**src/rtl/snake_dir_queue_if.sv**
```systemverilog
// Key/step/start handshake and per-player direction outputs between the
// keyboard receiver, snake_dir_queue and the snake calculation block.
interface snake_dir_queue_if #(
    parameter int unsigned NUM_PLAYERS = 2
);
    logic                       start;
    logic                       step;
    logic [7:0]                 key;
    logic                       key_pressed;
    logic [2*NUM_PLAYERS-1:0]   snake_dir;
    logic [NUM_PLAYERS-1:0]     queue_full;
    logic [NUM_PLAYERS-1:0]     dropped;

    modport master (
        output start, step, key, key_pressed,
        input  snake_dir, queue_full, dropped
    );

    modport slave (
        input  start, step, key, key_pressed,
        output snake_dir, queue_full, dropped
    );
endinterface

```
**src/rtl/snake_dir_queue.sv**
```systemverilog
// Per-player scan-code decode with a pending-turn FIFO, popped one entry per game step.
// Optional macro SNAKE_DIR_QUEUE_REVERSE_FILTER_EN also rejects 180-degree reversals.
module snake_dir_queue #(
    parameter int unsigned                NUM_PLAYERS = 2,
    parameter int unsigned                QUEUE_DEPTH = 4,
    parameter logic [NUM_PLAYERS*32-1:0]  KEYMAP      = {8'h3B, 8'h42, 8'h4B, 8'h43,
                                                         8'h1C, 8'h1B, 8'h23, 8'h1D},
    parameter logic [NUM_PLAYERS*2-1:0]   INIT_DIR    = 4'b11_01
) (
    input logic              clk,
    input logic              rst,
    snake_dir_queue_if.slave bus
);

`ifdef SNAKE_DIR_QUEUE_REVERSE_FILTER_EN
    localparam bit RevFilter = 1'b1;
`else
    localparam bit RevFilter = 1'b0;
`endif

    localparam int unsigned PtrW = (QUEUE_DEPTH > 1) ? $clog2(QUEUE_DEPTH) : 1;
    localparam int unsigned CntW = $clog2(QUEUE_DEPTH + 1);
    localparam logic [PtrW-1:0] LastPtr = PtrW'(QUEUE_DEPTH - 1);
    localparam logic [CntW-1:0] Depth   = CntW'(QUEUE_DEPTH);

    typedef logic [1:0] dir_t;

    dir_t              mem_q    [NUM_PLAYERS][QUEUE_DEPTH];
    dir_t              mem_d    [NUM_PLAYERS][QUEUE_DEPTH];
    logic [PtrW-1:0]   wr_ptr_q [NUM_PLAYERS];
    logic [PtrW-1:0]   wr_ptr_d [NUM_PLAYERS];
    logic [PtrW-1:0]   rd_ptr_q [NUM_PLAYERS];
    logic [PtrW-1:0]   rd_ptr_d [NUM_PLAYERS];
    logic [CntW-1:0]   count_q  [NUM_PLAYERS];
    logic [CntW-1:0]   count_d  [NUM_PLAYERS];
    dir_t              dir_q    [NUM_PLAYERS];
    dir_t              dir_d    [NUM_PLAYERS];
    logic [NUM_PLAYERS-1:0] dropped_q, dropped_d;

    always_comb begin
        logic            offer;
        logic            pass;
        logic            pop;
        logic            push;
        dir_t            cand;
        dir_t            ref_dir;
        logic [PtrW-1:0] tail;

        mem_d     = mem_q;
        wr_ptr_d  = wr_ptr_q;
        rd_ptr_d  = rd_ptr_q;
        count_d   = count_q;
        dir_d     = dir_q;
        dropped_d = '0;
        offer     = 1'b0;
        pass      = 1'b0;
        pop       = 1'b0;
        push      = 1'b0;
        cand      = '0;
        ref_dir   = '0;
        tail      = '0;

        for (int p = 0; p < int'(NUM_PLAYERS); p++) begin
            offer = 1'b0;
            cand  = '0;
            // Lowest matching direction wins if a player's map has duplicate codes.
            if (bus.key_pressed) begin
                for (int d = 3; d >= 0; d--) begin
                    if (bus.key == KEYMAP[(p*4+d)*8 +: 8]) begin
                        offer = 1'b1;
                        cand  = dir_t'(d);
                    end
                end
            end

            tail    = (wr_ptr_q[p] == '0) ? LastPtr : wr_ptr_q[p] - PtrW'(1);
            ref_dir = (count_q[p] != '0) ? mem_q[p][tail] : dir_q[p];
            pass    = offer && (cand != ref_dir) &&
                      !(RevFilter && (cand == (ref_dir ^ 2'b10)));
            pop     = bus.step && (count_q[p] != '0);
            push    = pass && ((count_q[p] != Depth) || pop);
            dropped_d[p] = pass && !push;

            if (pop) begin
                dir_d[p]    = mem_q[p][rd_ptr_q[p]];
                rd_ptr_d[p] = (rd_ptr_q[p] == LastPtr) ? '0 : rd_ptr_q[p] + PtrW'(1);
            end
            if (push) begin
                mem_d[p][wr_ptr_q[p]] = cand;
                wr_ptr_d[p] = (wr_ptr_q[p] == LastPtr) ? '0 : wr_ptr_q[p] + PtrW'(1);
            end
            if (push && !pop) begin
                count_d[p] = count_q[p] + CntW'(1);
            end else if (pop && !push) begin
                count_d[p] = count_q[p] - CntW'(1);
            end

            // Restart overrides everything decided above, including this cycle's key.
            if (bus.start) begin
                wr_ptr_d[p] = '0;
                rd_ptr_d[p] = '0;
                count_d[p]  = '0;
                dir_d[p]    = INIT_DIR[2*p +: 2];
            end
        end

        if (bus.start) begin
            dropped_d = '0;
        end
    end

    always_ff @(posedge clk or posedge rst) begin
        if (rst) begin
            for (int p = 0; p < int'(NUM_PLAYERS); p++) begin
                for (int i = 0; i < int'(QUEUE_DEPTH); i++) begin
                    mem_q[p][i] <= '0;
                end
                wr_ptr_q[p] <= '0;
                rd_ptr_q[p] <= '0;
                count_q[p]  <= '0;
                dir_q[p]    <= INIT_DIR[2*p +: 2];
            end
            dropped_q <= '0;
        end else begin
            mem_q     <= mem_d;
            wr_ptr_q  <= wr_ptr_d;
            rd_ptr_q  <= rd_ptr_d;
            count_q   <= count_d;
            dir_q     <= dir_d;
            dropped_q <= dropped_d;
        end
    end

    for (genvar p = 0; p < int'(NUM_PLAYERS); p++) begin : g_out
        assign bus.snake_dir[2*p +: 2] = dir_q[p];
        assign bus.queue_full[p]       = (count_q[p] == Depth);
    end

    assign bus.dropped = dropped_q;

endmodule
```
**src/flat_wrapper.sv**
```systemverilog
// flat-port wrapper written by rule: the top's interface ports become plain ports
module snake_dir_queue_flat 
#(
    parameter int unsigned                NUM_PLAYERS = 2,
    parameter int unsigned                QUEUE_DEPTH = 4,
    parameter logic [NUM_PLAYERS*32-1:0]  KEYMAP      = {8'h3B, 8'h42, 8'h4B, 8'h43,
                                                         8'h1C, 8'h1B, 8'h23, 8'h1D},
    parameter logic [NUM_PLAYERS*2-1:0]   INIT_DIR    = 4'b11_01
)
  (clk, rst, bus_start, bus_step, bus_key, bus_key_pressed, bus_snake_dir, bus_queue_full, bus_dropped);
  snake_dir_queue_if #(.NUM_PLAYERS(NUM_PLAYERS)) bus_i ();
  input logic clk;
  input logic rst;
  input wire logic [$bits(bus_i.start)-1:0] bus_start;
  input wire logic [$bits(bus_i.step)-1:0] bus_step;
  input wire logic [$bits(bus_i.key)-1:0] bus_key;
  input wire logic [$bits(bus_i.key_pressed)-1:0] bus_key_pressed;
  output wire logic [$bits(bus_i.snake_dir)-1:0] bus_snake_dir;
  output wire logic [$bits(bus_i.queue_full)-1:0] bus_queue_full;
  output wire logic [$bits(bus_i.dropped)-1:0] bus_dropped;
  assign bus_i.start = bus_start;
  assign bus_i.step = bus_step;
  assign bus_i.key = bus_key;
  assign bus_i.key_pressed = bus_key_pressed;
  assign bus_snake_dir = bus_i.snake_dir;
  assign bus_queue_full = bus_i.queue_full;
  assign bus_dropped = bus_i.dropped;
  snake_dir_queue #(.NUM_PLAYERS(NUM_PLAYERS), .QUEUE_DEPTH(QUEUE_DEPTH), .KEYMAP(KEYMAP), .INIT_DIR(INIT_DIR)) u_core (.clk(clk), .rst(rst), .bus(bus_i));
endmodule
```
**config.mk**
```make
export PLATFORM = ihp-sg13g2
export DESIGN_NAME = snake_dir_queue_flat
export DESIGN_NICKNAME = d
export VERILOG_FILES = /design/src/rtl/snake_dir_queue_if.sv /design/src/rtl/snake_dir_queue.sv /design/src/flat_wrapper.sv
export SDC_FILE = /design/constraint.sdc
export NUM_CORES = 1
export LEC_CHECK = 0
export ABC_AREA = 1
export ABC_CLOCK_PERIOD_IN_PS = 1600
export BUFFER_PORTS_ARGS = -buffer_cell sg13g2_buf_2
export CORE_ASPECT_RATIO = 0.7
export CORE_MARGIN = 24
export CORE_UTILIZATION = 40
export DETAILED_ROUTE_END_ITERATION = 8
export PLACE_DENSITY = 0.66
export SYNTH_ARGS = -nofsm -noshare
export SYNTH_HDL_FRONTEND = slang
export SYNTH_SLANG_ARGS = --single-unit
```
**constraint.sdc**
```tcl
create_clock -name clk -period 1.6 [get_ports clk]
set_input_delay 0.4 -clock clk [delete_from_list [all_inputs] [get_ports clk]]
set_output_delay 0.4 -clock clk [all_outputs]
set_load 0.01 [all_outputs]
```
# ---- After elaboration in Yosys (flattened, before gate mapping)
# Index checks and enable logic that the tools add are counted.
# Widths: inputs -> output; s select.
dict set report totals {
  output_inout_bits 8
  input_bits 13
  reg_bits 36
}
dict set report classes {
  n_lt_le_gt_ge 8
  addsub 10
  reduce_logical 30
  muxes 65
  n_bitwise 6
  n_eq_ne 18
}
# cell n
set op_table {}
lappend op_table {{$mux 2} 41}
lappend op_table {{$eq 8x5->1 const B} 3}
lappend op_table {{$eq 8x7->1 const B} 3}
lappend op_table {{$ge 3x3->1 const B} 6}
lappend op_table {{$mux 3} 6}
lappend op_table {{$not 2->3} 6}
lappend op_table {{$bmux 2 s2} 4}
lappend op_table {{$bwmux 8} 2}
lappend op_table {{$eq 8x6->1 const B} 2}
lappend op_table {{$logic_and 1x1->1} 14}
lappend op_table {{$reduce_bool 3->1} 4}
lappend op_table {{$mux 1} 10}
lappend op_table {{$add 2x1->2 const B} 4}
lappend op_table {{$demux 2 s2} 2}
lappend op_table {{$eq 2x2->1 const B} 4}
lappend op_table {{$reduce_bool 2->1} 4}
lappend op_table {{$add 3x1->3 const B} 2}
lappend op_table {{$eq 3x3->1 const B} 2}
lappend op_table {{$lt 3x1->1 const B} 2}
lappend op_table {{$ne 3x3->1 const B} 2}
lappend op_table {{$sub 3x1->3 const B} 2}
lappend op_table {{$logic_not 1->1} 4}
lappend op_table {{$logic_not 2->1} 2}
lappend op_table {{$ne 2x2->1} 2}
lappend op_table {{other kinds (2)} 4}

# ---- Logic depth before layout (Yosys ltp)
# Gate-level depths: netlist (run 1).
dict set report logic_depth {
  ltp_word 15
  mapped_depth 16
}

# ---- Worst setup path after synthesis (run 1)
# Ideal clock, no wire load.
dict set report synth_path {
  kind {in2reg}
  from {in bus_key[2]}
  to {reg u_core.count_q[2] in the netlist's numbering}
  required_time_ns 1.482
  path_buffers 0
  t_arrival_ns 1.456
  stages 13
  setup_ns 0.118
  setup_slack_ns 0.027
  cell_sequence {inv_4 nand3_1 nor3_1 nand2_2 inv_1 xnor2_1 nand2_2 nand3_1 nor2_2 nand3_1 nand2_1 nand2_1 nor2b_1}
}
dict set report synth_via {
  elab_chain_cells 12
  word_cells_on_any_way 23
}
# item line_no
set synth_rtl {}
lappend synth_rtl {{from (decl)} flat_wrapper.sv:16} ;# input wire logic [$bits(bus_i.key)-1:0] bus_key;
lappend synth_rtl {{$eq 8x6->1} snake_dir_queue.sv:69} ;# if (bus.key == KEYMAP[(p*4+d)*8 +: 8]) begin
lappend synth_rtl {{$mux 2 (4 in series)} snake_dir_queue.sv:69}
lappend synth_rtl {{$mux 2} snake_dir_queue.sv:67} ;# if (bus.key_pressed) begin
lappend synth_rtl {{$ne 2x2->1} snake_dir_queue.sv:78} ;# pass = offer && (cand != ref_dir) &&
lappend synth_rtl {{$logic_and 1x1->1 (*)} snake_dir_queue.sv:78}
lappend synth_rtl {{$logic_and 1x1->1 (*)} snake_dir_queue.sv:81} ;# push = pass && ((count_q[p] != Depth) || pop);
lappend synth_rtl {{$logic_and 1x1->1 / $logic_not 1->1 (equally long branches)} {snake_dir_queue.sv:92, snake_dir_queue.sv:94}}
lappend synth_rtl {{$mux 3 / $logic_and 1x1->1 (equally long branches)} {snake_dir_queue.sv:92, snake_dir_queue.sv:94}}
lappend synth_rtl {{$mux 3 / $reduce_bool 3->1 (equally long branches)} n/a}
lappend synth_rtl {{to (signal assigned)} snake_dir_queue.sv:128} ;# count_q <= count_d;
lappend synth_rtl {{to (decl)} snake_dir_queue.sv:34} ;# logic [CntW-1:0] count_q [NUM_PLAYERS];
# Every way passes the cells marked *; elsewhere a longest branch is shown, timed or not.
# A chain may end at the register's enable or synchronous reset.

# ---- Final worst setup path (run 1)
# Ends and elaborated chain as after synthesis.

==> flow_summary.yaml, run 1 <==
critical_path:
  worstSetupEndpointType: "flip-flop"
  worstPathMaxFanout: 3
  endpoint: "u_core.count_q[2]$_DFFE_PP0P_"
  worst-path-stages: 18
  crit_path_cell_trace: "buf_2, inv_4, nand3_1, buf_1, inv_2, nand2_2, o21ai_1, nand2_1, nand2_2, nand2_2, buf_1, nand3_1, nand2_1, nor2b_1, nand2_1, nand2_1, nand2_1, nor2b_1"
  cpMostUsedCell: "nand2_1"
  slowest_delay_ns: 0.10
  worstPathArrival_ns: 1.58
  reg2reg_depth: 14
  slowest_stage: "buf_1"
  critPathLaunch: "bus_key[2]"
  startpoint_type: "input pin"
  critical-path-top-delay-family: "simple AND/OR/NAND/NOR gates"
  r2r_setup_slack_ns: 0.13
  critPathRequiredTime_ns: 1.72
  critPathKind: "in2reg"
  reg2reg_from: "u_core.wr_ptr_q[2]$_DFFE_PP0P_"
  r2r-end: "u_core.count_q[4]$_DFFE_PP0P_"
  critPathBufInv: 5
global_route:
  grt_usage_pct: 4.94
  grt.overflow.total: 0
  grt_max_degree: 9
  antenna_found_initial: 0
  grt_pass1_vias: 2332
  grt_pass1_wl_um: 12900
sta:
  drv_fanout: 0
  hold_viol_final: 0
  timing.hold.ws_ns: 0.314
  slew_headroom_pct: 91.3
  finalCritPeriodShare_pct: 91.7
  tightest_slew_ns: 0.219
  finClkSkew_ns: 0.00896
  final_max_slew_viol_count: 0
  setup_viol: 0
  tns_ns: 0
  rsz0062_at_grt: "false"
  fmax_ghz: 0.681
  fin_crit_ns: 1.47
clock_tree:
  postCtsHoldBufs: 0
  clk_path_buf_depth: 2
  cts_tree: "done"
  cts_buffers: 9
  path_clk_slew_ns: 0.04
  h-tree-depth: 3
  cts-root-buf: "buf_4"
  clkSinkCount: 36
  clock_latency_ns: 0.23
pwr:
  finalPower_mw: 2.29
  ir_drop_v: 0.0127
  power.leakage_nw: 323
  power.density_nw_per_um2: 480
layout:
  fin_util_pct: 49.3
  num-fill-cells: 600
  syn2layout_area_growth_pct: 14.7
  final_nets: 403
  drive_gt1_share_pct: 17.3
  antennaDiodeCount: 0
place:
  place_congestion: 0.514
  port-buffer-count: 20
  dpl.hpwl_um: 6230
routing:
  num_vias: 2221
  drc: 0
  drtPass1Iterations: 4
  routed_wl_um: 7730
  ant_nets: 0
  metal2_length_um: 3380
  route.metal4.wl_um: 137
  wl_per_cell_um: 19.7
  viasPerCell: 5.67
  routed-wl-metal3_um: 4210
  drt_iter0_drc: 123
outcome:
  status: "finished, final reports clean"
synth:
  avgSynthCellArea_um2: 12.8
  syn_nets: 339
  yosysWarningCount: 1
  synth_area_um2: 4160
  synth_cell_type_count: 26
  yosys_register_bits: 36
  netlist_instances: 326
  ys_seq_area_share_pct: 42.4
job:
  drv_cap: 0
die:
  die_h_um: 133
  initial_core_util_pct: 43.0
  tap_cells: 0
  num_rows: 21
  die-area_um2: 22700
  die_w_um: 170
  fp.coreArea_um2: 9680
  num_io_pins: 21
worst_hold_path:
  hold_path_class: "reg2reg"
worst min-delay path by stage:
stage,from,to,depth (start not counted)
after detailed placement,u_core.mem_q[13]$_DFFE_PP0P_,u_core.mem_q[13]$_DFFE_PP0P_,2
final,u_core.mem_q[13]$_DFFE_PP0P_,u_core.mem_q[13]$_DFFE_PP0P_,2
after global placement,u_core.mem_q[12]$_DFFE_PP0P_,u_core.mem_q[12]$_DFFE_PP0P_,2
after CTS,u_core.mem_q[13]$_DFFE_PP0P_,u_core.mem_q[13]$_DFFE_PP0P_,2
after global routing,bus_start,u_core.wr_ptr_q[3]$_DFFE_PP0P_,2
after floorplan,u_core.mem_q[9]$_DFFE_PP0P_,u_core.mem_q[9]$_DFFE_PP0P_,2
worst min-delay path, delay by kind of cell (launching register included):
kind	cells	cell delay [ns]
simple gates	1	0.05
compound gates	1	0.04
flops	1	0.20
power by group:
| group | switching [mW] | internal (mW) | total, mW |
|---|---|---|---|
| registers | 0.0570 | 1.35 | 1.41 |
| logic | 0.273 | 0.184 | 0.457 |
| clock network | 0.216 | 0.213 | 0.429 |
| total | 0.546 | 1.75 | 2.29 |
layer usage:
layer	up-vias	share of wire, %	track usage (%)
Metal3	28	54	9.54
Metal4	0	1.8	0
Metal5	-	0	0
Metal1	1210	-	-
Metal2	983	44	10.2
synthesized netlist by cell type (all sizes together):
master | number | share of area, %
a21oi | 16 | 3.5
a22oi | 1 | 0.26
and2 | 1 | 0.22
buf | 3 | 0.74
dfrbpq | 36 | 42
inv | 38 | 5.2
mux2 | 1 | 0.44
nand2 | 91 | 17
nand2b | 5 | 1.1
nand3 | 36 | 7.8
nand3b | 1 | 0.31
nand4 | 4 | 1.0
nor2 | 45 | 8.6
nor2b | 9 | 2.1
nor3 | 14 | 3.6
nor4 | 1 | 0.26
o21ai | 20 | 4.4
xnor2 | 4 | 1.4
metrics by stage:
stage | cells | setup slack [ns] | instance area, µm²
final | 392 | 0.133 | 4770
after global routing | 392 | 0.00346 | 4770
after CTS | 392 | 0.106 | 4760
after detailed placement | 379 | -0.0868 | 4600
after global placement | 379 | -0.0469 | 4600
after floorplan | 326 | 0.0266 | 4160
kinds of logic after synthesis:
kind of cell	count (synthesis)	synth area share, %
buffers and inverters	41	5.93
XOR/XNOR	4	1.39
AO/OA/AOI/OAI	37	8.11
multiplexers	1	0.436
flip-flops	36	42.4
AND/OR/NAND/NOR	207	41.8
flip-flops by register name (all words and copies together) (netlist names):
signal                count
u_core.mem_q             16
u_core.count_q            6
u_core.bus.snake_dir      4
u_core.rd_ptr_q           4
u_core.wr_ptr_q           4
u_core.bus.dropped        2
layout by cell type, fill, tap and decap left out, types with 2 or more instances in the layout:
master	count
a21oi_1	16
buf_1	31
buf_2	23
buf_4	10
dfrbpq_1	32
dfrbpq_2	4
inv_1	37
inv_2	4
nand2_1	82
nand2_2	9
nand2b_1	5
nand3_1	36
nand4_1	4
nor2_1	34
nor2_2	11
nor2b_1	7
nor2b_2	2
nor3_1	11
nor3_2	3
o21ai_1	20
xnor2_1	4
layout make-up:
type	count	area (µm²)	area share, %
multi-input cells	249	2160	45.2
inverters	38	220	4.60
repair buffers	56	472	9.88
flip-flops and latches	36	1770	37.1
clock buffers	9	131	2.74
clock inverters	4	21.8	0.456
repair_timing:
action | in CTS | in global routing
endpoints found under the setup margin | 0 | 11
setup buffers | 0 | 0
gates resized for setup | 0 | 8
Note: power is estimated with default switching activity, not from simulation.
==> run 2, diff against run 1 <==
--- a/config.mk
+++ b/config.mk
@@ -5,14 +5,13 @@
 export SDC_FILE = /design/constraint.sdc
 export NUM_CORES = 1
 export LEC_CHECK = 0
-export ABC_AREA = 1
 export ABC_CLOCK_PERIOD_IN_PS = 1600
 export BUFFER_PORTS_ARGS = -buffer_cell sg13g2_buf_2
 export CORE_ASPECT_RATIO = 0.7
 export CORE_MARGIN = 24
 export CORE_UTILIZATION = 40
 export DETAILED_ROUTE_END_ITERATION = 8
-export PLACE_DENSITY = 0.66
+export PLACE_DENSITY = 0.67
 export SYNTH_ARGS = -nofsm -noshare
 export SYNTH_HDL_FRONTEND = slang
 export SYNTH_SLANG_ARGS = --single-unit
==> run 2 against run 1 <==
Compared with the run above: the flow now finishes with violations (negative setup slack); worst setup slack worse by 0.14 ns; synthesized cell count down 33%; power down 22%; first-iteration DRC count down 22%; critical path depth down 7; flip-flop and latch count unchanged; highest routed layer unchanged.
==> flow_summary.yaml, run 2 <==
critical_path:
  worstPathArrival_ns: 1.72
  critPathRequiredTime_ns: 1.71
  worstSetupEndpointType: "flip-flop"
  critPathKind: "in2reg"
  reg2reg_from: "u_core.wr_ptr_q[0]$_DFFE_PP0P_"
  startpoint_type: "input pin"
  r2r-end: "u_core.mem_q[5]$_DFFE_PP0P_"
  r2r_setup_slack_ns: 0.06
  worstPathMaxFanout: 5
  reg2reg_depth: 9
worst_hold_path:
  hold_path_class: "reg2reg"
  hold_depth: 2
  worst_hold_path.endpoint: "u_core.mem_q[2]$_DFFE_PP0P_"
  hold_start: "u_core.mem_q[2]$_DFFE_PP0P_"
pwr:
  power.leakage_nw: 309
  p_switching_uw: 280
  seqPwrFrac_pct: 69.1
  power.density_nw_per_um2: 378
  p_sw_share_pct: 15.7
  clkPwrFrac_pct: 23.5
  p_comb_share_pct: 7.4
  intPower_mw: 1.51
  ir_drop_v: 0.00295
sta:
  rsz0062_at_grt: "true"
  slew_headroom_pct: 89.1
  drv_fanout: 0
  finalCritPeriodShare_pct: 101
  hold_viol_final: 0
  fmax_ghz: 0.622
  final_max_slew_viol_count: 0
  setup_viol: 2
  finClkSkew_ns: 0.00551
  fin_ws_ns: -0.00837
  tightest_slew_ns: 0.274
  fin_crit_ns: 1.61
layout:
  antennaDiodeCount: 0
  regMostFlops: "u_core.mem_q"
  fin_area_um2: 4720
  syn2layout_area_growth_pct: 22.8
  reg.largest.list: "u_core.mem_q x16, u_core.count_q x6"
  largest_reg_flops: 16
  final_nets: 321
  drive_gt1_share_pct: 15.2
  fin_util_pct: 50.8
  final_cell_mix: "59 x buf_1, 36 x dfrbpq_1, 24 x buf_2"
  layout_commonest_cell: "buf_1"
routing:
  wl_per_cell_um: 22.2
  ant_nets: 0
  drt_iter0_drc: 96
  drc: 0
  viasPerCell: 6.06
  num_vias: 1880
  drtPass1Iterations: 6
  routed_wl_um: 6880
clock_tree:
  postCtsHoldBufs: 0
  cts_buffers: 9
  clk_path_buf_depth: 2
  clock_latency_ns: 0.22
  cts-root-buf: "buf_4"
  clkSinkCount: 36
  h-tree-depth: 3
  path_clk_slew_ns: 0.04
  cts_tree: "done"
place:
  dp_slack_ns: -0.297
  dpl-instance-area_um2: 4370
  place_congestion: 0.526
  port-buffer-count: 20
  dpl.hpwl_um: 5260
synth:
  syn_nets: 232
  netlist_instances: 219
  ys_top_cells_by_area: "dfrbpq_1 46%, mux2_1 8.5%, mux4_1 7.9%"
  synth_flop_cell: "dfrbpq_1"
  avgSynthCellArea_um2: 17.6
  yosys-top-cells-count: "36 x dfrbpq_1, 23 x nor2_1, 20 x nand2_1"
  yosys.cell_count.top_type: "dfrbpq_1"
  ys_seq_area_share_pct: 45.9
  yosys.area.top_type: "dfrbpq_1"
  yosys_register_bits: 36
  synth_top_area_share_pct: 45.9
  yosysWarningCount: 1
  synth_area_um2: 3840
  synth_cell_type_count: 30
global_route:
  grt.overflow.total: 0
  grt_max_degree: 9
  grt_usage_pct: 4.49
  antenna_found_initial: 0
  grt_pass1_wl_um: 11200
  grt_pass1_vias: 1949
die:
  num_rows: 21
  fp.coreArea_um2: 9300
  die-area_um2: 21500
  initial_core_util_pct: 41.4
  num_io_pins: 21
  tap_cells: 0
  die_h_um: 130
  die_w_um: 165
outcome:
  violations: "negative setup slack"
  status: "finished, violations left"
job:
  drv_cap: 0
-- run 2: logic make-up after synthesis --
group	Yosys count	synth area share (%)
simple gates	92	21.8
flops	36	45.9
buf+inv	22	3.68
compound gates	32	8.11
mux	26	16.4
xor+xnor	11	4.15
-- run 2: worst max-delay path by stage --
stage / slack (ns) / endpoint / startpoint
after global placement: -0.27 / u_core.mem_q[5]$_DFFE_PP0P_ / bus_key[2]
after global routing: -0.07 / u_core.mem_q[4]$_DFFE_PP0P_ / bus_key[7]
after CTS: 0.0008 / u_core.count_q[4]$_DFFE_PP0P_ / bus_key[2]
after floorplan: -0.21 / u_core.mem_q[5]$_DFFE_PP0P_ / bus_key[2]
final: -0.008 / u_core.mem_q[5]$_DFFE_PP0P_ / bus_key[2]
after detailed placement: -0.30 / u_core.mem_q[5]$_DFFE_PP0P_ / bus_key[2]
-- run 2: power groups by stage --
stage               Clock [mW]  Sequential (mW)  Combinational [mW]
finish                   0.421             1.23               0.132
detailed placement           0             1.25               0.117
global route             0.468             1.23               0.145
floorplan                    0             1.25              0.0686
global placement             0             1.25               0.116
CTS                      0.434             1.23               0.120
-- run 2: metal layers --
metal	wire length, µm	track usage (%)	vias to the layer above
Metal2	3070	8.96	864
Metal1	-	-	987
Metal3	3680	8.95	29
Metal4	129	0	0
Metal5	0	0	-
-- run 2: metrics by stage --
stage / hold WS [ns] / cells / setup TNS, ns / power [mW]
finish: 0.313 / 310 / -0.0162 / 1.79
global placement: 0.301 / 285 / -5.08 / 1.36
detailed placement: 0.304 / 285 / -6.08 / 1.37
CTS: 0.315 / 303 / 0 / 1.79
floorplan: 0.272 / 219 / -3.26 / 1.32
global route: 0.337 / 310 / -0.577 / 1.85
-- run 2: worst max-delay path, stage by stage --
cell      delay, ns
buf_8          0.06
nand3b_1       0.10
buf_4          0.10
nor4_2         0.13
a22oi_1        0.16
xnor2_1        0.14
a221oi_1       0.16
buf_2          0.14
nand2_2        0.06
or2_1          0.14
mux2_1         0.15
-- run 2: repair_timing --
action	4_1_cts	5_1_grt
gates resized for setup	0	14
pin swaps	3	8
setup buffers	5	7
setup endpoints to repair	12	22
-- run 2: final cells by class --
| class | count | area [µm²] |
|---|---|---|
| Clock buffer | 9 | 131 |
| Clock inverter | 4 | 21.8 |
| Sequential cell | 36 | 1760 |
| Multi-Input combinational cell | 161 | 1980 |
| Fill cell | 530 | 4570 |
| Timing Repair Buffer | 87 | 753 |
| Inverter | 13 | 70.8 |
